Note: the PDK is modified. The flow below ran on ASAP7 with modified .lib files, in which the cells' delays, pin capacitances and power were randomly rescaled. The results are therefore not those of the original ASAP7. The other PDK files (.lef, .gds, wire RC) are unchanged.

`config.mk`:
```
export PLATFORM = asap7
export DESIGN_NAME = sdram_arbit_flat
export DESIGN_NICKNAME = d
export VERILOG_FILES = /design/src/rtl/sdram_arbit_if.sv /design/src/rtl/sdram_arbit.sv /design/src/flat_wrapper.sv
export SDC_FILE = /design/constraint.sdc
export NUM_CORES = 1
export LEC_CHECK = 0
export ABC_AREA = 1
export BUFFER_PORTS_ARGS = -buffer_cell BUFx2_ASAP7_75t_R
export CAP_MARGIN = 20
export CORE_AREA = 1 1 7.7 7.9
export CORNER = TC
export DETAILED_ROUTE_END_ITERATION = 12
export DIE_AREA = 0 0 8.7 8.9
export MAX_ROUTING_LAYER = M5
export PLACE_DENSITY = 0.61
export SLEW_MARGIN = 20
export SYNTH_ARGS = -nofsm -noshare
export SYNTH_HDL_FRONTEND = slang
export SYNTH_SLANG_ARGS = --single-unit
export TC_NLDM_LIB_FILES = /design/modified/asap7sc7p5t_AO_RVT_TT_nldm_211120.lib /design/modified/asap7sc7p5t_INVBUF_RVT_TT_nldm_220122.lib /design/modified/asap7sc7p5t_OA_RVT_TT_nldm_211120.lib /design/modified/asap7sc7p5t_SIMPLE_RVT_TT_nldm_211120.lib /design/modified/asap7sc7p5t_SEQ_RVT_TT_nldm_220123.lib
```
`constraint.sdc`:
```
# times in ps, capacitances in fF
create_clock -name clk -period 260 [get_ports clk]
set_input_delay 13 -clock clk [delete_from_list [all_inputs] [get_ports clk]]
set_output_delay 13 -clock clk [all_outputs]
set_load 5 [all_outputs]
```
`src/rtl/sdram_arbit_if.sv`:
```
// Handshake bundle between the SDRAM command arbiter and its surroundings:
// requesters, the init sequencer and the refresh/write/read sub-FSMs.
interface sdram_arbit_if;
  logic init_done;
  logic wr_req;
  logic rd_req;
  logic ref_end;
  logic wr_end;
  logic rd_end;
  logic ref_en;
  logic wr_en;
  logic rd_en;
  logic wr_ack;
  logic rd_ack;
  logic busy;
  logic ref_miss;

  // System side: drives requests and done pulses, observes grants.
  modport master (
    output init_done, wr_req, rd_req, ref_end, wr_end, rd_end,
    input  ref_en, wr_en, rd_en, wr_ack, rd_ack, busy, ref_miss
  );

  // Arbiter side.
  modport slave (
    input  init_done, wr_req, rd_req, ref_end, wr_end, rd_end,
    output ref_en, wr_en, rd_en, wr_ack, rd_ack, busy, ref_miss
  );
endinterface

```
`src/rtl/sdram_arbit.sv`:
```
// SDRAM command arbiter: sequences refresh, write and read operations.
// Refresh has absolute priority at the IDLE decision point; competing
// write/read requests are served round-robin. Operations run to completion
// and always return through IDLE before the next grant.
module sdram_arbit #(
  parameter int REF_CYC = 780,  // refresh interval in clk cycles
  parameter int CNT_W   = 10    // timer width, 2**CNT_W must exceed REF_CYC
) (
  input  logic          clk,
  input  logic          rst,
  sdram_arbit_if.slave  bus
);

  typedef enum logic [2:0] {
    ST_INIT,
    ST_IDLE,
    ST_REF,
    ST_WR,
    ST_RD
  } state_t;

  typedef enum logic {
    GNT_WR = 1'b0,
    GNT_RD = 1'b1
  } grant_t;

  localparam logic [CNT_W-1:0] TIMER_LAST = CNT_W'(REF_CYC - 1);

  state_t           state;
  grant_t           last_grant;
  logic [CNT_W-1:0] timer;
  logic             ref_due;
  logic             wrap;
  logic             go_ref;
  logic             go_wr;
  logic             go_rd;

  // Enables decode straight from the state register, so they are mutually
  // exclusive and fall together with the state on an asynchronous reset.
  assign bus.ref_en = (state == ST_REF);
  assign bus.wr_en  = (state == ST_WR);
  assign bus.rd_en  = (state == ST_RD);

  // Timer wrap detection and the IDLE grant decision.
  always_comb begin
    // NOTE: every output of a combinational block gets a default first, so
    // no path through the if/else chain can leave it unassigned (no latch).
    wrap   = 1'b0;
    go_ref = 1'b0;
    go_wr  = 1'b0;
    go_rd  = 1'b0;
    if (state != ST_INIT && timer == TIMER_LAST) begin
      wrap = 1'b1;
    end
    if (state == ST_IDLE && bus.init_done) begin
      if (ref_due) begin
        go_ref = 1'b1;
      end else if (bus.wr_req && bus.rd_req) begin
        // Both pending: serve whoever was not granted last.
        if (last_grant == GNT_RD) go_wr = 1'b1;
        else                      go_rd = 1'b1;
      end else if (bus.wr_req) begin
        go_wr = 1'b1;
      end else if (bus.rd_req) begin
        go_rd = 1'b1;
      end
    end
  end

  // Refresh interval timer, pending-refresh flag and sticky overrun flag.
  // NOTE: asynchronous reset lives in the sensitivity list; state registers
  // are assigned with <= so every register samples pre-edge values.
  always_ff @(posedge clk or posedge rst) begin
    if (rst) begin
      timer        <= '0;
      ref_due      <= 1'b0;
      bus.ref_miss <= 1'b0;
    end else if (!bus.init_done) begin
      timer   <= '0;
      ref_due <= 1'b0;
    end else if (state == ST_INIT) begin
      timer <= '0;
    end else begin
      timer <= wrap ? '0 : timer + CNT_W'(1);
      if (wrap) begin
        // A new interval beats the clear on REF entry, so back-to-back
        // deadlines are never lost.
        ref_due <= 1'b1;
        if (ref_due && !go_ref) begin
          bus.ref_miss <= 1'b1;
        end
      end else if (go_ref) begin
        ref_due <= 1'b0;
      end
    end
  end

  // Main sequencer: state, registered grant pulses, busy and round-robin pointer.
  always_ff @(posedge clk or posedge rst) begin
    if (rst) begin
      state      <= ST_INIT;
      last_grant <= GNT_RD;
      bus.wr_ack <= 1'b0;
      bus.rd_ack <= 1'b0;
      bus.busy   <= 1'b0;
    end else begin
      bus.wr_ack <= 1'b0;
      bus.rd_ack <= 1'b0;
      if (!bus.init_done) begin
        state    <= ST_INIT;
        bus.busy <= 1'b1;
      end else begin
        unique case (state)
          ST_INIT: begin
            state    <= ST_IDLE;
            bus.busy <= 1'b0;
          end
          ST_IDLE: begin
            if (go_ref) begin
              state    <= ST_REF;
              bus.busy <= 1'b1;
            end else if (go_wr) begin
              state      <= ST_WR;
              last_grant <= GNT_WR;
              bus.wr_ack <= 1'b1;
              bus.busy   <= 1'b1;
            end else if (go_rd) begin
              state      <= ST_RD;
              last_grant <= GNT_RD;
              bus.rd_ack <= 1'b1;
              bus.busy   <= 1'b1;
            end
          end
          ST_REF: begin
            if (bus.ref_end) begin
              state    <= ST_IDLE;
              bus.busy <= 1'b0;
            end
          end
          ST_WR: begin
            if (bus.wr_end) begin
              state    <= ST_IDLE;
              bus.busy <= 1'b0;
            end
          end
          ST_RD: begin
            if (bus.rd_end) begin
              state    <= ST_IDLE;
              bus.busy <= 1'b0;
            end
          end
          default: begin
            state    <= ST_INIT;
            bus.busy <= 1'b1;
          end
        endcase
      end
    end
  end

endmodule

```
`src/flat_wrapper.sv`:
```
// flat-port wrapper written by rule: the top's interface ports become plain ports
module sdram_arbit_flat 
#(
  parameter int REF_CYC = 780,                                   
  parameter int CNT_W   = 10                                                
)
  (clk, rst, bus_init_done, bus_wr_req, bus_rd_req, bus_ref_end, bus_wr_end, bus_rd_end, bus_ref_en, bus_wr_en, bus_rd_en, bus_wr_ack, bus_rd_ack, bus_busy, bus_ref_miss);
  sdram_arbit_if bus_i ();
  input  logic clk;
  input  logic rst;
  input wire logic [$bits(bus_i.init_done)-1:0] bus_init_done;
  input wire logic [$bits(bus_i.wr_req)-1:0] bus_wr_req;
  input wire logic [$bits(bus_i.rd_req)-1:0] bus_rd_req;
  input wire logic [$bits(bus_i.ref_end)-1:0] bus_ref_end;
  input wire logic [$bits(bus_i.wr_end)-1:0] bus_wr_end;
  input wire logic [$bits(bus_i.rd_end)-1:0] bus_rd_end;
  output wire logic [$bits(bus_i.ref_en)-1:0] bus_ref_en;
  output wire logic [$bits(bus_i.wr_en)-1:0] bus_wr_en;
  output wire logic [$bits(bus_i.rd_en)-1:0] bus_rd_en;
  output wire logic [$bits(bus_i.wr_ack)-1:0] bus_wr_ack;
  output wire logic [$bits(bus_i.rd_ack)-1:0] bus_rd_ack;
  output wire logic [$bits(bus_i.busy)-1:0] bus_busy;
  output wire logic [$bits(bus_i.ref_miss)-1:0] bus_ref_miss;
  assign bus_i.init_done = bus_init_done;
  assign bus_i.wr_req = bus_wr_req;
  assign bus_i.rd_req = bus_rd_req;
  assign bus_i.ref_end = bus_ref_end;
  assign bus_i.wr_end = bus_wr_end;
  assign bus_i.rd_end = bus_rd_end;
  assign bus_ref_en = bus_i.ref_en;
  assign bus_wr_en = bus_i.wr_en;
  assign bus_rd_en = bus_i.rd_en;
  assign bus_wr_ack = bus_i.wr_ack;
  assign bus_rd_ack = bus_i.rd_ack;
  assign bus_busy = bus_i.busy;
  assign bus_ref_miss = bus_i.ref_miss;
  sdram_arbit #(.REF_CYC(REF_CYC), .CNT_W(CNT_W)) u_core (.clk(clk), .rst(rst), .bus(bus_i));
endmodule
```
`asap7_excerpts/config.mk`:
```
# Some lines of asap7/config.mk
# The design's config.mk overrides what is set with ?=.
export DONT_USE_CELLS          = *x1p*_ASAP7* *xp*_ASAP7*
export DONT_USE_CELLS          += SDF* ICG*
export PLACE_DENSITY ?= 0.60
export MIN_ROUTING_LAYER       ?= M2
export MIN_CLK_ROUTING_LAYER   ?= M4
export MAX_ROUTING_LAYER       ?= M7
```
`asap7_excerpts/tech.lef`:
```
# Some lines of asap7/lef/asap7_tech_1x_201209.lef
LAYER M2
  TYPE ROUTING ;
  DIRECTION HORIZONTAL ;
  WIDTH 0.018 ;
  PITCH 0.045 0.036 ;
END M2
LAYER M3
  TYPE ROUTING ;
  DIRECTION VERTICAL ;
  PITCH 0.036 ;
  WIDTH 0.018 ;
END M3
LAYER M4
  TYPE ROUTING ;
  DIRECTION HORIZONTAL ;
  PITCH 0.048 ;
  WIDTH 0.024 ;
END M4
LAYER M5
  TYPE ROUTING ;
  DIRECTION VERTICAL ;
  PITCH 0.048 ;
  WIDTH 0.024 ;
END M5
LAYER M6
  TYPE ROUTING ;
  DIRECTION HORIZONTAL ;
  PITCH 0.064 ;
  WIDTH 0.032 ;
END M6
LAYER M7
  TYPE ROUTING ;
  DIRECTION VERTICAL ;
  PITCH 0.064 ;
  WIDTH 0.032 ;
  TYPE ROUTING ;
  DIRECTION VERTICAL ;
END M7
# Some lines of asap7/lef/asap7sc7p5t_28_R_1x_220121a.lef
SITE asap7sc7p5t
  CLASS CORE ;
  SIZE 0.054 BY 0.270 ;
END asap7sc7p5t
```
`asap7_excerpts/setRC.tcl`:
```
# Some lines of asap7/setRC.tcl
# kohm/um and fF/um, for estimates until the routed wires are extracted.
set_layer_rc -layer M2 -resistance 4.62311E-02 -capacitance 1.84542E-01
set_layer_rc -layer M3 -resistance 3.63251E-02 -capacitance 1.53955E-01
set_layer_rc -layer M4 -resistance 2.03083E-02 -capacitance 1.89434E-01
set_layer_rc -layer M5 -resistance 1.93005E-02 -capacitance 1.71593E-01
set_layer_rc -layer M6 -resistance 1.18619E-02 -capacitance 1.76146E-01
set_layer_rc -layer M7 -resistance 1.25311E-02 -capacitance 1.47030E-01
set_wire_rc -signal -resistance 3.23151E-02 -capacitance 1.73323E-01
set_wire_rc -clock -resistance 5.13971E-02 -capacitance 1.44549E-01
```
`asap7_excerpts/modified/cells.lib`:
```
/* Modified .lib (not the original ASAP7 values) */
/* An excerpt, not the whole library; the values are the modified ones that the flow read. It holds,
   for a selection of cell families, the type with the most total area after synthesis (run 1). It
   also covers part of the worst setup path after layout (run 1). Delay tables are given for some
   arcs of that path, cut to the rows and columns near its slews and loads. The other tables are
   samples, cut to their first index points. Units and nominal conditions, the same in each file,
   are given once. Other cells, attributes and tables are omitted. */
/* /design/modified/asap7sc7p5t_AO_RVT_TT_nldm_211120.lib (modified) */
library (asap7sc7p5t_AO_RVT_TT_nldm_211120) {
  delay_model : table_lookup;
  capacitive_load_unit (1,ff);
  leakage_power_unit : "1pW";
  time_unit : "1ps";
  voltage_unit : "1V";
  input_threshold_pct_fall : 50;
  input_threshold_pct_rise : 50;
  nom_voltage : 0.7;
  output_threshold_pct_fall : 50;
  output_threshold_pct_rise : 50;
  slew_lower_threshold_pct_fall : 10;
  slew_lower_threshold_pct_rise : 10;
  slew_upper_threshold_pct_fall : 90;
  slew_upper_threshold_pct_rise : 90;
  lu_table_template (delay_template_7x7_x1) {
    variable_1 : input_net_transition;
    variable_2 : total_output_net_capacitance;
  }
  cell (AOI21x1_ASAP7_75t_R) {
    area : 0.11664;
    leakage_power () {
      value : 112.994;
    }
    pin (Y) {
      direction : output;
      function : "(!A1 * !B) + (!A2 * !B)";
      timing () {
        related_pin : "A1";
        timing_sense : negative_unate;
        timing_type : combinational;
        cell_fall (delay_template_7x7_x1) {
          index_1 ("10, 20, 40, 80");
          index_2 ("0.72, 1.44, 2.88");
          values ( \
            "8.15544, 9.92741, 13.4789", \
            "10.4605, 12.6449, 16.3375", \
            "13.535, 16.4748, 21.2979", \
            "17.4984, 21.4595, 27.7834" \
          );
        }
      }
    }
    pin (A1) {
      direction : input;
      capacitance : 1.10139;
    }
    pin (A2) {
      direction : input;
      capacitance : 0.953656;
    }
    pin (B) {
      direction : input;
      capacitance : 1.12303;
    }
  }
}
/* /design/modified/asap7sc7p5t_INVBUF_RVT_TT_nldm_220122.lib (modified) */
library (asap7sc7p5t_INVBUF_RVT_TT_nldm_211120) {
  lu_table_template (delay_template_7x7_x1) {
    variable_1 : input_net_transition;
    variable_2 : total_output_net_capacitance;
  }
  power_lut_template (power_template_7x7_x1) {
    variable_1 : input_transition_time;
    variable_2 : total_output_net_capacitance;
  }
  cell (BUFx3_ASAP7_75t_R) {
    area : 0.08748;
    leakage_power () {
      value : 323.325;
    }
    pin (Y) {
      direction : output;
      function : "A";
      timing () {
        related_pin : "A";
        timing_sense : positive_unate;
        timing_type : combinational;
        cell_rise (delay_template_7x7_x1) {
          index_1 ("5, 10, 20");
          index_2 ("1.44, 2.88, 5.76");
          values ( \
            "14.7225, 17.0333, 21.0857", \
            "16.4237, 18.723, 22.7729", \
            "19.5833, 21.8598, 25.8826" \
          );
        }
      }
    }
    pin (A) {
      direction : input;
      capacitance : 0.635886;
    }
  }
  cell (INVx1_ASAP7_75t_R) {
    area : 0.04374;
    leakage_power () {
      value : 60.879;
    }
    pin (Y) {
      direction : output;
      function : "!A";
      internal_power () {
        related_pin : "A";
        rise_power (power_template_7x7_x1) {
          index_1 ("5, 10");
          index_2 ("0.72, 1.44");
          values ( \
            "0.193306, 0.198364", \
            "0.184817, 0.189588" \
          );
        }
      }
    }
    pin (A) {
      direction : input;
      capacitance : 0.52074;
    }
  }
  cell (INVx2_ASAP7_75t_R) {
    area : 0.05832;
    pin (Y) {
      direction : output;
      function : "!A";
      timing () {
        related_pin : "A";
        timing_sense : negative_unate;
        timing_type : combinational;
        cell_rise (delay_template_7x7_x1) {
          index_1 ("10, 20, 40, 80");
          index_2 ("1.44, 2.88");
          values ( \
            "6.04393, 8.1668", \
            "8.08161, 10.818", \
            "10.8543, 14.661", \
            "14.6182, 19.8871" \
          );
        }
      }
    }
    pin (A) {
      direction : input;
      capacitance : 1.00196;
    }
  }
}
/* /design/modified/asap7sc7p5t_OA_RVT_TT_nldm_211120.lib (modified) */
library (asap7sc7p5t_OA_RVT_TT_nldm_211120) {
  lu_table_template (delay_template_7x7_x1) {
    variable_1 : input_net_transition;
    variable_2 : total_output_net_capacitance;
  }
  cell (OAI21x1_ASAP7_75t_R) {
    area : 0.11664;
    leakage_power () {
      value : 225.537;
    }
    pin (Y) {
      direction : output;
      function : "(!A1 * !A2) + (!B)";
      timing () {
        related_pin : "A1";
        timing_sense : negative_unate;
        timing_type : combinational;
        cell_rise (delay_template_7x7_x1) {
          index_1 ("5, 10");
          index_2 ("0.72, 1.44, 2.88");
          values ( \
            "8.05865, 10.2815, 14.693", \
            "9.24191, 11.4871, 15.9264" \
          );
        }
      }
    }
    pin (A1) {
      direction : input;
      capacitance : 0.956664;
    }
    pin (A2) {
      direction : input;
      capacitance : 0.819147;
    }
    pin (B) {
      direction : input;
      capacitance : 1.07559;
    }
  }
}
/* /design/modified/asap7sc7p5t_SIMPLE_RVT_TT_nldm_211120.lib (modified) */
library (asap7sc7p5t_SIMPLE_RVT_TT_nldm_211120) {
  lu_table_template (delay_template_7x7_x1) {
    variable_1 : input_net_transition;
    variable_2 : total_output_net_capacitance;
  }
  power_lut_template (power_template_7x7_x1) {
    variable_1 : input_transition_time;
    variable_2 : total_output_net_capacitance;
  }
  cell (AND3x1_ASAP7_75t_R) {
    area : 0.08748;
    leakage_power () {
      value : 143.079;
    }
    pin (Y) {
      direction : output;
      function : "(A * B * C)";
      timing () {
        related_pin : "A";
        timing_sense : positive_unate;
        timing_type : combinational;
        cell_rise (delay_template_7x7_x1) {
          index_1 ("5, 10, 20");
          index_2 ("0.72, 1.44, 2.88");
          values ( \
            "18.1797, 21.319, 26.688", \
            "19.2552, 22.4338, 27.7411", \
            "21.634, 24.7213, 30.0809" \
          );
        }
      }
    }
    pin (A) {
      direction : input;
      capacitance : 0.424624;
    }
    pin (B) {
      direction : input;
      capacitance : 0.398171;
    }
    pin (C) {
      direction : input;
      capacitance : 0.397649;
    }
  }
  cell (NAND2x1_ASAP7_75t_R) {
    area : 0.08748;
    leakage_power () {
      value : 89.4108;
    }
    pin (Y) {
      direction : output;
      function : "(!A) + (!B)";
      timing () {
        related_pin : "A";
        timing_sense : negative_unate;
        timing_type : combinational;
        cell_rise (delay_template_7x7_x1) {
          index_1 ("5, 10, 20");
          index_2 ("0.72, 1.44");
          values ( \
            "13.594, 17.4771", \
            "15.8412, 19.8517", \
            "20.6334, 24.5684" \
          );
        }
      }
    }
    pin (A) {
      direction : input;
      capacitance : 0.891165;
    }
    pin (B) {
      direction : input;
      capacitance : 0.891298;
    }
  }
  cell (NOR2x1_ASAP7_75t_R) {
    area : 0.08748;
    leakage_power () {
      value : 86.9866;
    }
    pin (Y) {
      direction : output;
      function : "(!A * !B)";
      timing () {
        related_pin : "B";
        timing_sense : negative_unate;
        timing_type : combinational;
        cell_rise (delay_template_7x7_x1) {
          index_1 ("10, 20");
          index_2 ("0.72, 1.44, 2.88");
          values ( \
            "7.96503, 10.4381, 15.0654", \
            "10.0679, 12.9767, 17.7309" \
          );
        }
        cell_fall (delay_template_7x7_x1) {
          index_1 ("10, 20, 40");
          index_2 ("0.72, 1.44, 2.88");
          values ( \
            "7.42993, 9.46419, 13.4847", \
            "9.57932, 12.164, 16.2909", \
            "12.5282, 16.051, 21.4875" \
          );
        }
      }
      internal_power () {
        related_pin : "B";
        rise_power (power_template_7x7_x1) {
          index_1 ("5, 10");
          index_2 ("0.72, 1.44");
          values ( \
            "0.346683, 0.353478", \
            "0.335692, 0.346147" \
          );
        }
      }
    }
    pin (A) {
      direction : input;
      capacitance : 0.680925;
    }
    pin (B) {
      direction : input;
      capacitance : 0.691682;
    }
  }
  cell (NOR3x1_ASAP7_75t_R) {
    area : 0.16038;
    pin (Y) {
      direction : output;
      function : "(!A * !B * !C)";
      timing () {
        related_pin : "B";
        timing_sense : negative_unate;
        timing_type : combinational;
        cell_fall (delay_template_7x7_x1) {
          index_1 ("5, 10, 20");
          index_2 ("0.72, 1.44, 2.88");
          values ( \
            "8.69717, 10.739, 14.6296", \
            "9.95865, 12.0061, 16.0271", \
            "12.6569, 14.8063, 18.7992" \
          );
        }
      }
    }
    pin (A) {
      direction : input;
      capacitance : 0.894771;
    }
    pin (B) {
      direction : input;
      capacitance : 0.869183;
    }
    pin (C) {
      direction : input;
      capacitance : 0.839936;
    }
  }
  cell (TIEHIx1_ASAP7_75t_R) {
    area : 0.04374;
    leakage_power () {
      value : 1.18372;
    }
    pin (H) {
      direction : output;
      function : "1";
    }
  }
  cell (XOR2x2_ASAP7_75t_R) {
    area : 0.16038;
    leakage_power () {
      value : 270.403;
    }
    pin (Y) {
      direction : output;
      function : "(A * !B) + (!A * B)";
      timing () {
        related_pin : "A";
        timing_sense : positive_unate;
        timing_type : combinational;
        when : "!B";
        cell_rise (delay_template_7x7_x1) {
          index_1 ("5, 10, 20");
          index_2 ("1.44, 2.88, 5.76");
          values ( \
            "23.0693, 26.9818, 33.6871", \
            "24.2774, 28.1872, 34.8924", \
            "26.5175, 30.409, 37.0908" \
          );
        }
      }
    }
    pin (A) {
      direction : input;
      capacitance : 0.727461;
    }
    pin (B) {
      direction : input;
      capacitance : 0.767904;
    }
  }
}
/* /design/modified/asap7sc7p5t_SEQ_RVT_TT_nldm_220123.lib (modified) */
library (asap7sc7p5t_SEQ_RVT_TT_nldm_220123) {
  lu_table_template (delay_template_7x7) {
    variable_1 : input_net_transition;
    variable_2 : total_output_net_capacitance;
  }
  power_lut_template (passive_power_template_7x1) {
    variable_1 : input_transition_time;
  }
  cell (DFFASRHQNx1_ASAP7_75t_R) {
    area : 0.37908;
    leakage_power () {
      value : 219.302;
    }
    pin (QN) {
      direction : output;
      function : "IQN";
      timing () {
        related_pin : "CLK";
        timing_sense : non_unate;
        timing_type : rising_edge;
        cell_fall (delay_template_7x7) {
          index_1 ("20, 40");
          index_2 ("2.88, 5.76, 11.52");
          values ( \
            "77.3676, 91.7393, 114.874", \
            "83.4321, 97.8081, 120.959" \
          );
        }
      }
    }
    pin (CLK) {
      direction : input;
      capacitance : 0.342545;
      internal_power () {
        when : "(!D * !RESETN * !SETN * !QN)";
        rise_power (passive_power_template_7x1) {
          index_1 ("5, 10");
          values ( \
            "0.288375, 0.285237" \
          );
        }
      }
    }
    pin (D) {
      direction : input;
      capacitance : 0.415642;
    }
    pin (RESETN) {
      direction : input;
      capacitance : 0.547445;
    }
    pin (SETN) {
      direction : input;
      capacitance : 0.798793;
    }
    ff (IQN,IQNN) {
      clear : "!SETN";
      clocked_on : "CLK";
      next_state : "!D";
      preset : "!RESETN";
    }
  }
}
```
# results with the modified .lib
Word-level counts from Yosys, hierarchy flattened
Index checks and enable logic that the tools add are counted.
Operators by class
  add/subtract/negate cells: 1
  eq/ne operators: 11
  mux-type cells: 47
  bitwise operators: 2
  reductions and logical operators: 12
Operators with widths (number)
  1-bit 2-to-1 mux: 35
  10-bit 2-to-1 mux: 3
  3-bit 2-to-1 mux: 7
  3-bit case mux with 5 select lines: 1
  4-bit AND reduction: 3
  10-bit by 1-bit adder with 10-bit output, second input constant: 1
  10-bit equality test, second input constant: 1
  3-bit != test, second input constant: 3
  3-bit by 2-bit equality test with 1-bit output, second input constant: 2
  5-bit by 2-bit != test with 1-bit output, second input constant: 1
  1-bit case mux with 5 select lines: 1
  1-bit logical AND: 4
  3-bit by 1-bit equality test with 1-bit output, second input constant: 1
  3-bit equality test, second input constant: 1
  3-bit logical NOT: 1
  3-bit by 1-bit != test with 1-bit output, second input constant: 1
  3-bit nonzero test: 1
  2-bit != test, second input constant: 1
  1-bit inverter: 2
  2-bit AND reduction: 1
  2-bit nonzero test: 1
  1-bit logical NOT: 1
Word-level totals
  bits in registers: 19
  input bits: 8
  output and inout bits: 7

Logic depth before layout (Yosys ltp)
Gate-level depths: netlist (run 1).
  depth in word-level cells: 10
  mapped depth: 9
  depth with buffers taken out: 9

Least setup slack after synthesis (run 1)
Ideal clock, no wire load.
  path type: flip-flop to flip-flop
  start point: register u_core.state[1]
  end point: register u_core.state[1]
  library setup time: 27.6 ps
  arrival: 185.0 ps
  required time: 232.4 ps
  setup slack: 47.4 ps
  cell stages (with the launch flop): 8
  path buffers: 0
  cells stage by stage: DFFASRHQNx1 > NOR3x1 > INVx1 > NOR2x1 > NOR2x1 > AOI21x1 > NOR2x1 > OAI21x1
RTL lines
  start, declared: line sdram_arbit.sv:29  | state_t state;
  start signal, assigned: line sdram_arbit.sv:101  | state <= ST_INIT;
  start signal, assigned: line sdram_arbit.sv:110  | state <= ST_INIT;
  start signal, assigned: line sdram_arbit.sv:115  | state <= ST_IDLE;
  3-bit by 2-bit equality test with 1-bit output *
  named net bus_wr_en: line flat_wrapper.sv:18  | output wire logic [$bits(bus_i.wr_en)-1:0] bus_wr_en;
  3-bit case mux with 5 select lines or 3-bit != test (tied branches)
  3-bit 2-to-1 mux or 4-bit AND reduction (tied branches)
The timed path passes the listed nets; every way through them passes the cells marked *.
A chain may end at the register's enable or synchronous reset.

Worst setup path in the final report (run 1)
  start point: register u_core.state[1]
  end point: register u_core.state[0]
Between the ends
  longest elaborated chain between the ends: 7
RTL lines
  3-bit by 1-bit equality test with 1-bit output: line sdram_arbit.sv:55, sdram_arbit.sv:113
  1-bit logical AND: line sdram_arbit.sv:55  | if (state == ST_IDLE && bus.init_done) begin
  1-bit 2-to-1 mux: line sdram_arbit.sv:55
  3-bit 2-to-1 mux: line sdram_arbit.sv:122  | end else if (go_wr) begin
  3-bit 2-to-1 mux: line sdram_arbit.sv:119  | if (go_ref) begin
  3-bit case mux with 5 select lines: line sdram_arbit.sv:113  | unique case (state)
  3-bit 2-to-1 mux: line sdram_arbit.sv:109  | if (!bus.init_done) begin
Parallel ways exist; a longest one is shown, timed or not.

Cells and area after synthesis (run 1), for the excerpt's cell types
Cells by type
  DFFASRHQNx1: number 19, area of all instances 7.203 um^2
  NOR2x1: number 22, area of all instances 1.925 um^2
  INVx1: number 33, area of all instances 1.443 um^2
  NOR3x1: number 9, area of all instances 1.443 um^2
  OAI21x1: number 10, area of all instances 1.166 um^2
  AND3x1: number 10, area of all instances 0.875 um^2
  AOI21x1: number 5, area of all instances 0.583 um^2
  BUFx3: number 5, area of all instances 0.437 um^2
  NAND2x1: number 3, area of all instances 0.262 um^2
  INVx2: number 3, area of all instances 0.175 um^2
  XOR2x2: number 1, area of all instances 0.160 um^2
  TIEHIx1: number 1, area of all instances 0.044 um^2
  types not in the excerpt (8): number 16, area of all instances 1.560 um^2
  total: number 137, area of all instances 17.277 um^2

Slew, load and delay along the final worst setup path (run 1)
With extracted wires. A load is pins plus wire; the timer also models wire resistance, so a delay can differ from the table's value at that load.
Launch
  path type: flip-flop to flip-flop
  clock arrival at the launching flip-flop: 41.4 ps
Arc by arc
  DFFASRHQNx1: arc CLK to QN, edge in and out rise to fall, wire delay to the input 0.0 ps, slew at the input 26.9 ps, fanout 6, load capacitance 5.10 fF, cell delay 90.2 ps, output arrival 131.6 ps
  INVx2: arc A to Y, edge in and out fall to rise, wire delay to the input 0.6 ps, slew at the input 58.8 ps, fanout 2, load capacitance 2.20 fF, cell delay 14.9 ps, output arrival 147.2 ps
  NOR2x1: arc B to Y, edge in and out rise to fall, wire delay to the input 0.1 ps, slew at the input 17.5 ps, fanout 3, load capacitance 1.99 fF, cell delay 12.9 ps, output arrival 160.2 ps
  INVx1: arc A to Y, edge in and out fall to rise, wire delay to the input 0.3 ps, slew at the input 22.8 ps, fanout 1, load capacitance 0.92 fF, cell delay 9.6 ps, output arrival 170.1 ps
  NOR3x1: arc B to Y, edge in and out rise to fall, wire delay to the input 0.1 ps, slew at the input 10.7 ps, fanout 2, load capacitance 1.48 fF, cell delay 12.3 ps, output arrival 182.5 ps
  INVx2: arc A to Y, edge in and out fall to rise, wire delay to the input 0.1 ps, slew at the input 16.7 ps, fanout 3, load capacitance 2.83 fF, cell delay 9.7 ps, output arrival 192.3 ps
  NOR3x1: arc A to Y, edge in and out rise to fall, wire delay to the input 0.2 ps, slew at the input 12.1 ps, fanout 4, load capacitance 3.79 fF, cell delay 17.2 ps, output arrival 209.7 ps
  INVx1: arc A to Y, edge in and out fall to rise, wire delay to the input 0.7 ps, slew at the input 30.6 ps, fanout 2, load capacitance 2.35 fF, cell delay 16.3 ps, output arrival 226.7 ps
  AOI21x1: arc A1 to Y, edge in and out rise to fall, wire delay to the input 0.1 ps, slew at the input 20.5 ps, fanout 1, load capacitance 0.85 fF, cell delay 10.9 ps, output arrival 237.7 ps
  NOR2x1: arc B to Y, edge in and out fall to rise, wire delay to the input 0.1 ps, slew at the input 11.6 ps, fanout 1, load capacitance 0.51 fF, cell delay 7.6 ps, output arrival 245.3 ps
At the end point
  arrival: 245.4 ps
  required time: 285.3 ps
  setup slack: 39.9 ps

# results with the modified .lib
==> summary.md, run 1 <==
| Metric | Value |
|---|---|
| Status | finished, final reports clean |
| Area of the multi-input gates | around 7.8 um^2 |
| Share of layout cells above drive strength 1 | 18.7% |
| Die X-Extent | 8.70 um |
| Crit path capture type | register |
| Full die area | around 77 um^2 |
| Gp weighted congestion | 0.558 |
| Synthesized instance count | 137 |
| CTS max path bufs | 2 |
| Placed Cells | around 210 |
| Sequential area share after synthesis | a little over two fifths |
| Hold_sp | bus_ref_end |
| Rel. slew slack | 70.8% |
| Avg Cell Area, Syn | roughly 0.13 um^2 |
| FF-to-FF path depth | 9 |
| CTS Buf Count | 3 |
| Setup TNS Final | 0 ps |
| H-tree level count | 1 |
| R2R Path End | u_core.state[0] |
| Vias | about 1.1k |
| Die Height | roughly 9 um |
| Post-route ant nets | 0 |
| Max Transition Viols Final | 0 |
| # diodes | 0 |
| First-pass GRT wire length | roughly 440 um |
| Sinks on Clock Net | 19 |
| Clock latency on the worst-skew pair | approximately 42 ps |
| Worst path arrival time | between 200 and 250 ps |
| Vias/cell | approximately 5 |
| Routed len/inst | ~1.2 um |
| Slew @ Worst Pin | a little over 90 ps |
| Unrepaired setup endpoints after global routing | false |
| Iter 0 DRT Violations | 4 |
| Distinct cells, synth | 20 |
| Final period util | roughly 85% |
| CP Cell Sequence | INVx2 > NOR2x1 > INVx1 > NOR3x1 > INVx2 > NOR3x1 > INVx1 > AOI21x1 > NOR2x1 |
| Max Cap Viol | 0 |
| Final setup fails | 0 |
| GRT Total Usage | around 5.8% |
| P_leak | 15.0 nW |
| WP data required | between 200 and 300 ps |
| Initial core utilization | between 30% and 40% |
| Largest net degree at the start of global routing | 20 |
| Hold_ws | 2.38 ps |
| Yosys reg bits | 19 |
| Dpl ws | approximately 46 ps |
| CTS tree | built |
| Vias in the first global route | roughly 1.1k |
| Root Buffer | BUFx2 |
| Yosys warning total | 1 |
| Core Area | 44.8 um^2 |
| Num rows | 25 |
| Power Dens Cells | about 11000 mW/mm^2 |
| Crit path max fanout | 6 |
| DPL Wire Length | around 210 um |
| Post-CTS Setup Inserts | 0 |
| Min Clock Period, post-route | 220 ps |
| Final wirelength | 256 um |
| Critical path class | register to register |
| Setup Skew | about 2.8 ps |
| Ports | 15 |
| Gr ovfl total | 0 |
| Worst-path clk slew | between 20 and 30 ps |
| Worst setup SP type | register |
| Kind of cell adding the most delay to the critical path | flip-flops |
| Area grow syn2layout | 19.6% |
| Final Non-Filler Cells | about 220 |
| DRC errors left | 0 |
| Final #Nets | 180 |
| Crit path buf inv count | 4 |
| Drt first pass iters | 2 |
| CP peak stage delay | ~90 ps |
| Flop2flop setup slack | ~40 ps |
| Slowest CP cell | DFFASRHQNx1 |
| Maximum vdd drop | 2.32 mV |
| Filler cells | about 240 |
| Reg2reg start | u_core.state[1] |
| Achievable clock frequency | 4540 MHz |
| HP Class | input pin to register |
| Hold path cells | 5 |
| # port buffers | 14 |
| Min setup slack post-route | roughly 40 ps |
| Hold EP | u_core.bus.busy |
| Synthesized area | between 15 and 20 um^2 |
| Sequential cell area | 7.20 um^2 |
| Final hold vios | 0 |
| Final core occ | 46.1% |
-- tightest hold or removal path, stage by stage --
cell and delay (ps):
BUFx2 16, OAI22x1 9, OAI21x1 10, AOI21x1 9, NOR2x1 6
-- Yosys cell counts --
library cell  instances  area, um^2
INVx2                 3       0.175
AND2x2                3       0.262
NAND2x1               3       0.262
XOR2x2                1       0.160
TIEHIx1               1      0.0437
NOR3x1                9        1.44
NOR2x1               22        1.92
BUFx3                 5       0.437
NOR2x2                1       0.146
OAI22x1               1       0.146
AND4x1                4       0.408
OAI21x1              10        1.17
AND3x1               10       0.875
INVx1                33        1.44
AO21x1                4       0.350
AOI21x1               5       0.583
BUFx2                 1      0.0729
INVx3                 1      0.0729
DFFASRHQNx1          19        7.20
OA21x2                1       0.102
-- layout make-up --
class	instances	area share, %
timing repair buffer	18	6.35
clock buffer	4	1.62
multi-input combinational	74	37.9
tie	19	4.02
inverter	37	8.19
tap	50	7.06
sequential	19	34.9
-- worst max-delay path by stage --
stage	start	to	cells past startpoint	slack, ps
global route	u_core.state[1]	u_core.state[0]	9	31
global placement	u_core.state[1]	u_core.state[0]	9	48
finish	u_core.state[1]	u_core.state[0]	9	40
CTS	u_core.state[1]	u_core.state[0]	9	40
detailed placement	u_core.state[1]	u_core.state[0]	9	46
floorplan	u_core.state[1]	u_core.state[1]	7	47
-- flip-flops by register name, indices dropped and copies added, names as in the netlist --
register / flops
u_core.last_grant: 1
u_core.ref_due: 1
u_core.bus.wr_ack: 1
u_core.bus.ref_miss: 1
u_core.state: 3
u_core.bus.busy: 1
u_core.timer: 10
u_core.bus.rd_ack: 1
-- report_power, final --
group / switching, mW / internal [mW]
sequential: 0.0107 / 0.0815
combinational: 0.0545 / 0.0469
clock: 0.0226 / 0.0202
total: 0.0877 / 0.149
-- routing by layer --
layer | GRT usage [%] | routed length (um) | vias up
M1 | - | - | 464
M4 | 1.32 | 16 | 10
M2 | 8.49 | 96 | 593
M5 | 1.81 | 9 | 0
M6 | - | 0 | 0
M7 | - | 0 | -
M3 | 9.88 | 134 | 35
-- kinds of logic after synthesis --
kind of cell / after synthesis / synth area share (%)
AO/OA/AOI/OAI: 21 / 13.6
flip-flops: 19 / 41.7
buffers and inverters: 43 / 12.7
AND/OR/NAND/NOR: 52 / 30.8
other: 1 / 0.253
XOR/XNOR: 1 / 0.928
-- cell usage in the layout, fill, tap and decap left out --
cell,instances
TIEHIx1,19
XOR2x2,1
INVx1,33
OAI22x1,1
INVx3,1
DFFASRHQNx1,19
BUFx4f,1
OA21x2,1
AND2x2,3
AOI21x1,5
OAI21x1,10
INVx2,3
NAND2x1,3
NOR3x1,9
AND3x1,10
BUFx2,21
AO21x1,4
NOR2x2,1
NOR2x1,22
AND4x1,4
-- stage by stage --
stage	power [mW]	instance area [um^2]
after floorplan	0.181	18.1
after global placement	0.194	20.0
after detailed placement	0.195	20.0
after CTS	0.239	20.7
after global routing	0.246	20.7
final	0.236	20.7
-- timing repair --
| action | 4_1_cts | 5_1_grt |
|---|---|---|
| hold buffers | 4 | 0 |
| gates resized for setup | 0 | 0 |
| endpoints found under the hold margin | 24 | 0 |
| endpoints found under the setup margin | 0 | 0 |
No activity file was read; power rests on OpenSTA's default activity.
==> inputs of run 2 (changes only) <==
- clock period: 260 -> 210 ps (I/O delays scaled with it)
# results with the modified .lib
==> run 2 against run 1 <==
  * Worst setup slack worse by 41 ps
  * Sequential cell count unchanged
  * The flow now finishes with violations (negative setup slack)
  * Wire length up 8.6%
==> summary.md, run 2 (synthesis results as in run 1) <==
| Metric | Value |
|---|---|
| M3 Use GR | 9.88% (unchanged) |
| Critical path class | register to register (unchanged) |
| Int Pwr | 0.191 mW (was 0.149 mW) |
| # diodes | 0 (unchanged) |
| Most frequent CP cell | NOR2x1 |
| Final hold vios | 0 (unchanged) |
| Switch share | 36.9% (was 37.1%) |
| Placed cell areas | 20.3 um^2 (was 20.0 um^2) |
| Max Cap Viol | 0 (unchanged) |
| Clock latency on the worst-skew pair | 42 ps (about the same) |
| Reg with most FFs | u_core.timer (unchanged) |
| WP data required | 234 ps (was 285 ps) |
| Crit path max fanout | 3 (was 6) |
| Final setup fails | 1 (was 0) |
| Most frequent cells in the layout | INVx1, BUFx2, NOR2x1 (was INVx1, NOR2x1, BUFx2) |
| Combinational Power Share | 48.3% (was 42.9%) |
| Routed len/inst | 1.20 um (was 1.16 um) |
| H-tree level count | 1 (unchanged) |
| Share of layout cells above drive strength 1 | 22.7% (was 18.7%) |
| Initial core utilization | 38.5% (unchanged) |
| Worst path arrival time | 235 ps (was 245 ps) |
| Sinks on Clock Net | 19 (unchanged) |
| Sequential power share | 37.0% (was 39.0%) |
| Power Dens Cells | 14100 mW/mm^2 (was 11400 mW/mm^2) |
| Ports | 15 (unchanged) |
| Hold_ws | 2.59 ps (was 2.38 ps) |
| Commonest non-fill, non-tap cell in the layout | INVx1 (unchanged) |
| Final Non-Filler Cells | 231 (was 221) |
| Gp weighted congestion | 0.572 (was 0.558) |
| Slowest CP cell | DFFASRHQNx1 (unchanged) |
| Kind of cell adding the most delay to the critical path | flip-flops (unchanged) |
| CTS max path bufs | 2 (unchanged) |
| DPL Wire Length | 226 um (was 209 um) |
| Cell count along the critical path | 8 (was 9) |
| Full die area | 77.4 um^2 (unchanged) |
| P_leak | 17.1 nW (was 15.0 nW) |
| Die Height | 8.90 um (unchanged) |
| GRT M2 Usage | 10.1% (was 8.49%) |
| Min Clock Period, post-route | 211 ps (was 220 ps) |
| Vias | 1177 (was 1102) |
| Die X-Extent | 8.70 um (unchanged) |
| First-pass GRT wire length | 480 um (was 435 um) |
| Largest net degree at the start of global routing | 20 (unchanged) |
| Setup Skew | 3.02 ps (was 2.82 ps) |
| Max Transition Viols Final | 0 (unchanged) |
| Iter 0 DRT Violations | 22 (was 4) |
| Worst-path clk slew | 27 ps (about the same) |
| Final #Nets | 190 (was 180) |
| HP Class | input pin to register (unchanged) |
| Achievable clock frequency | 4750 MHz (was 4540 MHz) |
| Setup TNS Final | -0.596 ps (was 0 ps) |
| Violated checks | negative setup slack |
| Num rows | 25 (unchanged) |
| GRT Total Usage | 6.24% (was 5.80%) |
| Final core occ | 47.8% (was 46.1%) |
| CTS Buf Count | 3 (unchanged) |
| GR M4 Demand/Resource | 1.37% (was 1.32%) |
| Unrepaired setup endpoints after global routing | true (was false) |
| # port buffers | 14 (unchanged) |
| Hold path cells | 4 (was 5) |
| Final period util | 100% (was 84.6%) |
| CTS tree | built (unchanged) |
| CP peak stage delay | 81 ps (was 90 ps) |
| DRC errors left | 0 (unchanged) |
| Area grow syn2layout | 24.1% (was 19.6%) |
| Grt peak-use layer | M2 (was M3) |
| Biggest regs | u_core.timer: 10 flops, u_core.state: 3 flops (unchanged) |
| Crit path capture type | register (unchanged) |
| Placed Cells | 216 (was 213) |
| Switching power | 0.112 mW (was 0.0877 mW) |
| Maximum vdd drop | 2.50 mV (was 2.32 mV) |
| Post-route ant nets | 0 (unchanged) |
| Status | complete, but fails checks (was finished, final reports clean) |
| Rel. slew slack | 70.5% (was 70.8%) |
| Core Area | 44.8 um^2 (unchanged) |
| Max reg flops | 10 (unchanged) |
| CP Cell Sequence | BUFx3 > NOR3x1 > INVx1 > NOR2x1 > NOR2x1 > AOI21x1 > NOR2x1 > OAI21x1 (was INVx2 > NOR2x1 > INVx1 > NOR3x1 > INVx2 > NOR3x1 > INVx1 > AOI21x1 > NOR2x1) |
| Clk network pwr share | 14.7% (was 18.1%) |
| Min setup slack post-route | -0.596 ps (was 39.9 ps) |
| Design area | 21.4 um^2 (was 20.7 um^2) |
| Dpl ws | -0.447 ps (was 45.6 ps) |
| Vias/cell | 5.10 (was 4.99) |
| Drt first pass iters | 2 (unchanged) |
| Root Buffer | BUFx2 (unchanged) |
| Gr ovfl total | 0 (unchanged) |
| FF-to-FF path depth | 8 (was 9) |
| Worst setup SP type | register (unchanged) |
| Slew @ Worst Pin | 94.5 ps (was 93.5 ps) |
| Vias in the first global route | 1149 (was 1062) |
| Total power | 0.303 mW (was 0.236 mW) |
| Crit path buf inv count | 2 (was 4) |
| Final wirelength | 278 um (was 256 um) |
## run 2: changes by cell type in the layout (fill, tap and decap cells not counted)
cell | previous run | this run
INVx1 | 33 | 34
BUFx4f | 1 | 0
BUFx3 | 0 | 8
BUFx2 | 21 | 23
## run 2: final timing paths
kind | from | endpoint | slack (ps)
max reg2reg | u_core.state[0] | u_core.state[2] | -0.6
max | u_core.state[0] | u_core.state[2] | -0.6
min reg2reg | u_core.bus.ref_miss | u_core.bus.ref_miss | 53
min | bus_wr_req | u_core.bus.rd_ack | 3
min in group asynchronous | rst | u_core.ref_due | 12
max in group asynchronous | rst | u_core.last_grant | 146
## run 2: cell type report
type                    instances  area (um^2)
clock buffers                   3        0.219
clock inverters                 1       0.0437
fillers                       253         23.4
inverters                      37         1.69
multi-input cells              74         7.83
flip-flops and latches         19         7.20
well taps                      50         1.46
tie cells                      19        0.831
repair buffers                 28         2.16
## run 2: what timing repair did
item                                    CTS  global route
setup buffers                             3             1
gates resized for setup                   0             1
hold buffers                              7             0
endpoints found under the hold margin    24             0
endpoints found under the setup margin    5             5
## run 2: power by group through the flow
| stage | combinational, mW | sequential (mW) | clock [mW] |
|---|---|---|---|
| 2_1_floorplan | 0.109 | 0.116 | 0 |
| 3_3_place_gp | 0.131 | 0.116 | 0 |
| 3_5_place_dp | 0.133 | 0.117 | 0 |
| 4_1_cts | 0.145 | 0.112 | 0.0463 |
| 5_1_grt | 0.153 | 0.114 | 0.0489 |
| 6_report | 0.146 | 0.112 | 0.0445 |
## run 2: per-layer routing
metal / part of all wire, % / wire length (um)
M4: 5.8 / 16
M6: 0 / 0
M2: 40 / 111
M3: 50 / 139
M7: 0 / 0
M5: 3.6 / 10
## run 2: tightest hold or removal path, delay by kind of cell
family / cells / cell delay (ps)
AO/OA/AOI/OAI: 1 / 18
buffers and inverters: 2 / 18
AND/OR/NAND/NOR: 1 / 16
==> inputs of run 3 (changes only) <==
- CELL_PAD_IN_SITES_DETAIL_PLACEMENT: unset -> 0
- CELL_PAD_IN_SITES_GLOBAL_PLACEMENT: unset -> 2
- CORE_AREA: 1 1 7.7 7.9 -> 1 1 7.9 8.1
- DIE_AREA: 0 0 8.7 8.9 -> 0 0 8.9 9.1
- PLACE_DENSITY: 0.61 -> 0.81
# results with the modified .lib
==> run 3 against run 2 <==
  * The run now ends clean
  * Cell count grew 0.43%
  * Sequential power is essentially flat
  * Register-to-register slack better by 5 ps
  * Die area is 4.6% higher
  * Non-clock buffer count down 2
  * Global-route usage shrank 0.36 points
  * Clock skew is 0.41 ps lower
  * Largest cell class unchanged
  * Worst setup slack better by 5.1 ps
  * Worst hold slack worse by 0.88 ps
  * Sequential share of layout area is 0.54 points lower
  * Via count is 0.76% lower
==> summary.md, run 3 (synthesis results as in run 1) <==
| Metric | Value |
|---|---|
| # port buffers | 14 (unchanged) |
| Achievable clock frequency | 4870 MHz (was 4750 MHz) |
| H-tree level count | 1 (unchanged) |
| Gp weighted congestion | 0.551 (was 0.572) |
| Hold_ws | 1.71 ps (was 2.59 ps) |
| Vias | 1168 (was 1177) |
| Core Area | 48.1 um^2 (was 44.8 um^2) |
| Drt first pass iters | 2 (unchanged) |
| Max Cap Viol | 0 (unchanged) |
| Die X-Extent | 8.90 um (was 8.70 um) |
| Vias/cell | 5.03 (was 5.10) |
| Gr ovfl total | 0 (unchanged) |
| CTS max path bufs | 2 (unchanged) |
| Share of layout cells above drive strength 1 | 23.9% (was 22.7%) |
| Initial core utilization | 35.9% (was 38.5%) |
| Crit path capture type | register (unchanged) |
| Critical path class | register to register (unchanged) |
| # diodes | 0 (unchanged) |
| Rel. slew slack | 69.7% (was 70.5%) |
| Post-route ant nets | 0 (unchanged) |
| Routed len/inst | 1.19 um (was 1.20 um) |
| Worst setup SP type | register (unchanged) |
| Full die area | 81.0 um^2 (was 77.4 um^2) |
| Biggest regs | u_core.timer: 10 flops, u_core.state: 3 flops (unchanged) |
| Die Height | 9.10 um (was 8.90 um) |
| Power Dens Cells | 14200 mW/mm^2 (was 14100 mW/mm^2) |
| Flop2flop setup slack | 5 ps (was -0.6 ps) |
| Max reg flops | 10 (unchanged) |
| FF-to-FF path depth | 8 (unchanged) |
| Setup Skew | 2.61 ps (was 3.02 ps) |
| Num rows | 26 (was 25) |
| WP data required | 236 ps (was 234 ps) |
| Iter 0 DRT Violations | 23 (was 22) |
| CTS Buf Count | 3 (unchanged) |
| HP Class | input pin to register (unchanged) |
| Ports | 15 (unchanged) |
| P_leak | 17.4 nW (was 17.1 nW) |
| Worst-path clk slew | 26 ps (was 27 ps) |
| Root Buffer | BUFx2 (unchanged) |
| Status | finished, final reports clean (was complete, but fails checks) |
| DRC errors left | 0 (unchanged) |
| Commonest non-fill, non-tap cell in the layout | INVx1 (unchanged) |
| Final period util | 97.9% (was 100%) |
| Crit path max fanout | 4 (was 3) |
| Sinks on Clock Net | 19 (unchanged) |
| Most frequent cells in the layout | INVx1, BUFx2, NOR2x1 (unchanged) |
| First-pass GRT wire length | 475 um (was 480 um) |
| Max Transition Viols Final | 0 (unchanged) |
| Min Clock Period, post-route | 205 ps (was 211 ps) |
| Setup TNS Final | 0 ps (was -0.596 ps) |
| GRT Total Usage | 5.88% (was 6.24%) |
| Final #Nets | 189 (was 190) |
| DPL Wire Length | 216 um (was 226 um) |
| Clock latency on the worst-skew pair | 41 ps (was 42 ps) |
| Area grow syn2layout | 26.1% (was 24.1%) |
| Vias in the first global route | 1156 (was 1149) |
| Final setup fails | 0 (was 1) |
| Worst path arrival time | 232 ps (was 235 ps) |
| Maximum vdd drop | 2.62 mV (was 2.50 mV) |
| Reg with most FFs | u_core.timer (unchanged) |
| CTS tree | built (unchanged) |
| Hold path cells | 5 (was 4) |
| Final hold vios | 0 (unchanged) |
| Final wirelength | 276 um (was 278 um) |
| Largest net degree at the start of global routing | 20 (unchanged) |
| Slew @ Worst Pin | 97.0 ps (was 94.5 ps) |
[run 3: critical path, stage by stage (launching register included)]
cell and delay (ps):
DFFASRHQNx1 82, BUFx3 29, NOR3x2 11, INVx2 6
NOR2x1 7, NOR2x1 10, AOI21x1 17, NOR2x1 16
OAI21x1 10
[run 3: final cells by class]
cell class,instances,area [um^2]
clock buffer,3,0.219
clock inverter,1,0.0437
fill,285,26.4
inverter,37,1.72
multi-input combinational,75,8.14
sequential,19,7.20
tap,52,1.52
tie,19,0.831
timing repair buffer,26,2.11
[run 3: final timing paths]
check | from | end
max | u_core.state[0] | u_core.state[2]
min | bus_wr_req | u_core.bus.wr_ack
max reg2reg | u_core.state[0] | u_core.state[2]
min reg2reg | u_core.bus.ref_miss | u_core.bus.ref_miss
max in group asynchronous | rst | u_core.last_grant
min in group asynchronous | rst | u_core.bus.rd_ack
[run 3: per-layer routing]
metal	vias to the layer above	wire length [um]	track usage [%]
M7	-	0	-
M6	0	0	-
M5	0	10	1.16
M4	13	16	1.85
M3	35	148	10.3
M2	637	101	8.43
M1	483	-	-
[run 3: stage by stage]
stage	power (mW)	util, %	instance area, um^2	setup slack [ps]	cells
floorplan	0.224	-	18.1	-2.63	155
global placement	0.250	42.5	20.4	6.68	219
detailed placement	0.250	42.5	20.4	6.55	219
CTS	0.296	43.9	21.1	1.12	229
global route	0.323	45.2	21.8	-1.01	232
finish	0.310	45.2	21.8	4.50	232
[run 3: repair_timing]
| item | 4_1_cts | 5_1_grt |
|---|---|---|
| setup buffers | 0 | 2 |
| hold buffers | 6 | 0 |
| resized for setup | 0 | 7 |
| endpoints found under the hold margin | 24 | 0 |
| setup endpoints to repair | 0 | 7 |
[run 3: report_power, final]
group	internal (mW)	leakage [nW]	switching (mW)	total, mW
Clock	0.0172	0.354	0.0266	0.0437
Sequential	0.101	2.20	0.0118	0.113
Combinational	0.0760	14.9	0.0771	0.153
Total	0.194	17.4	0.115	0.310
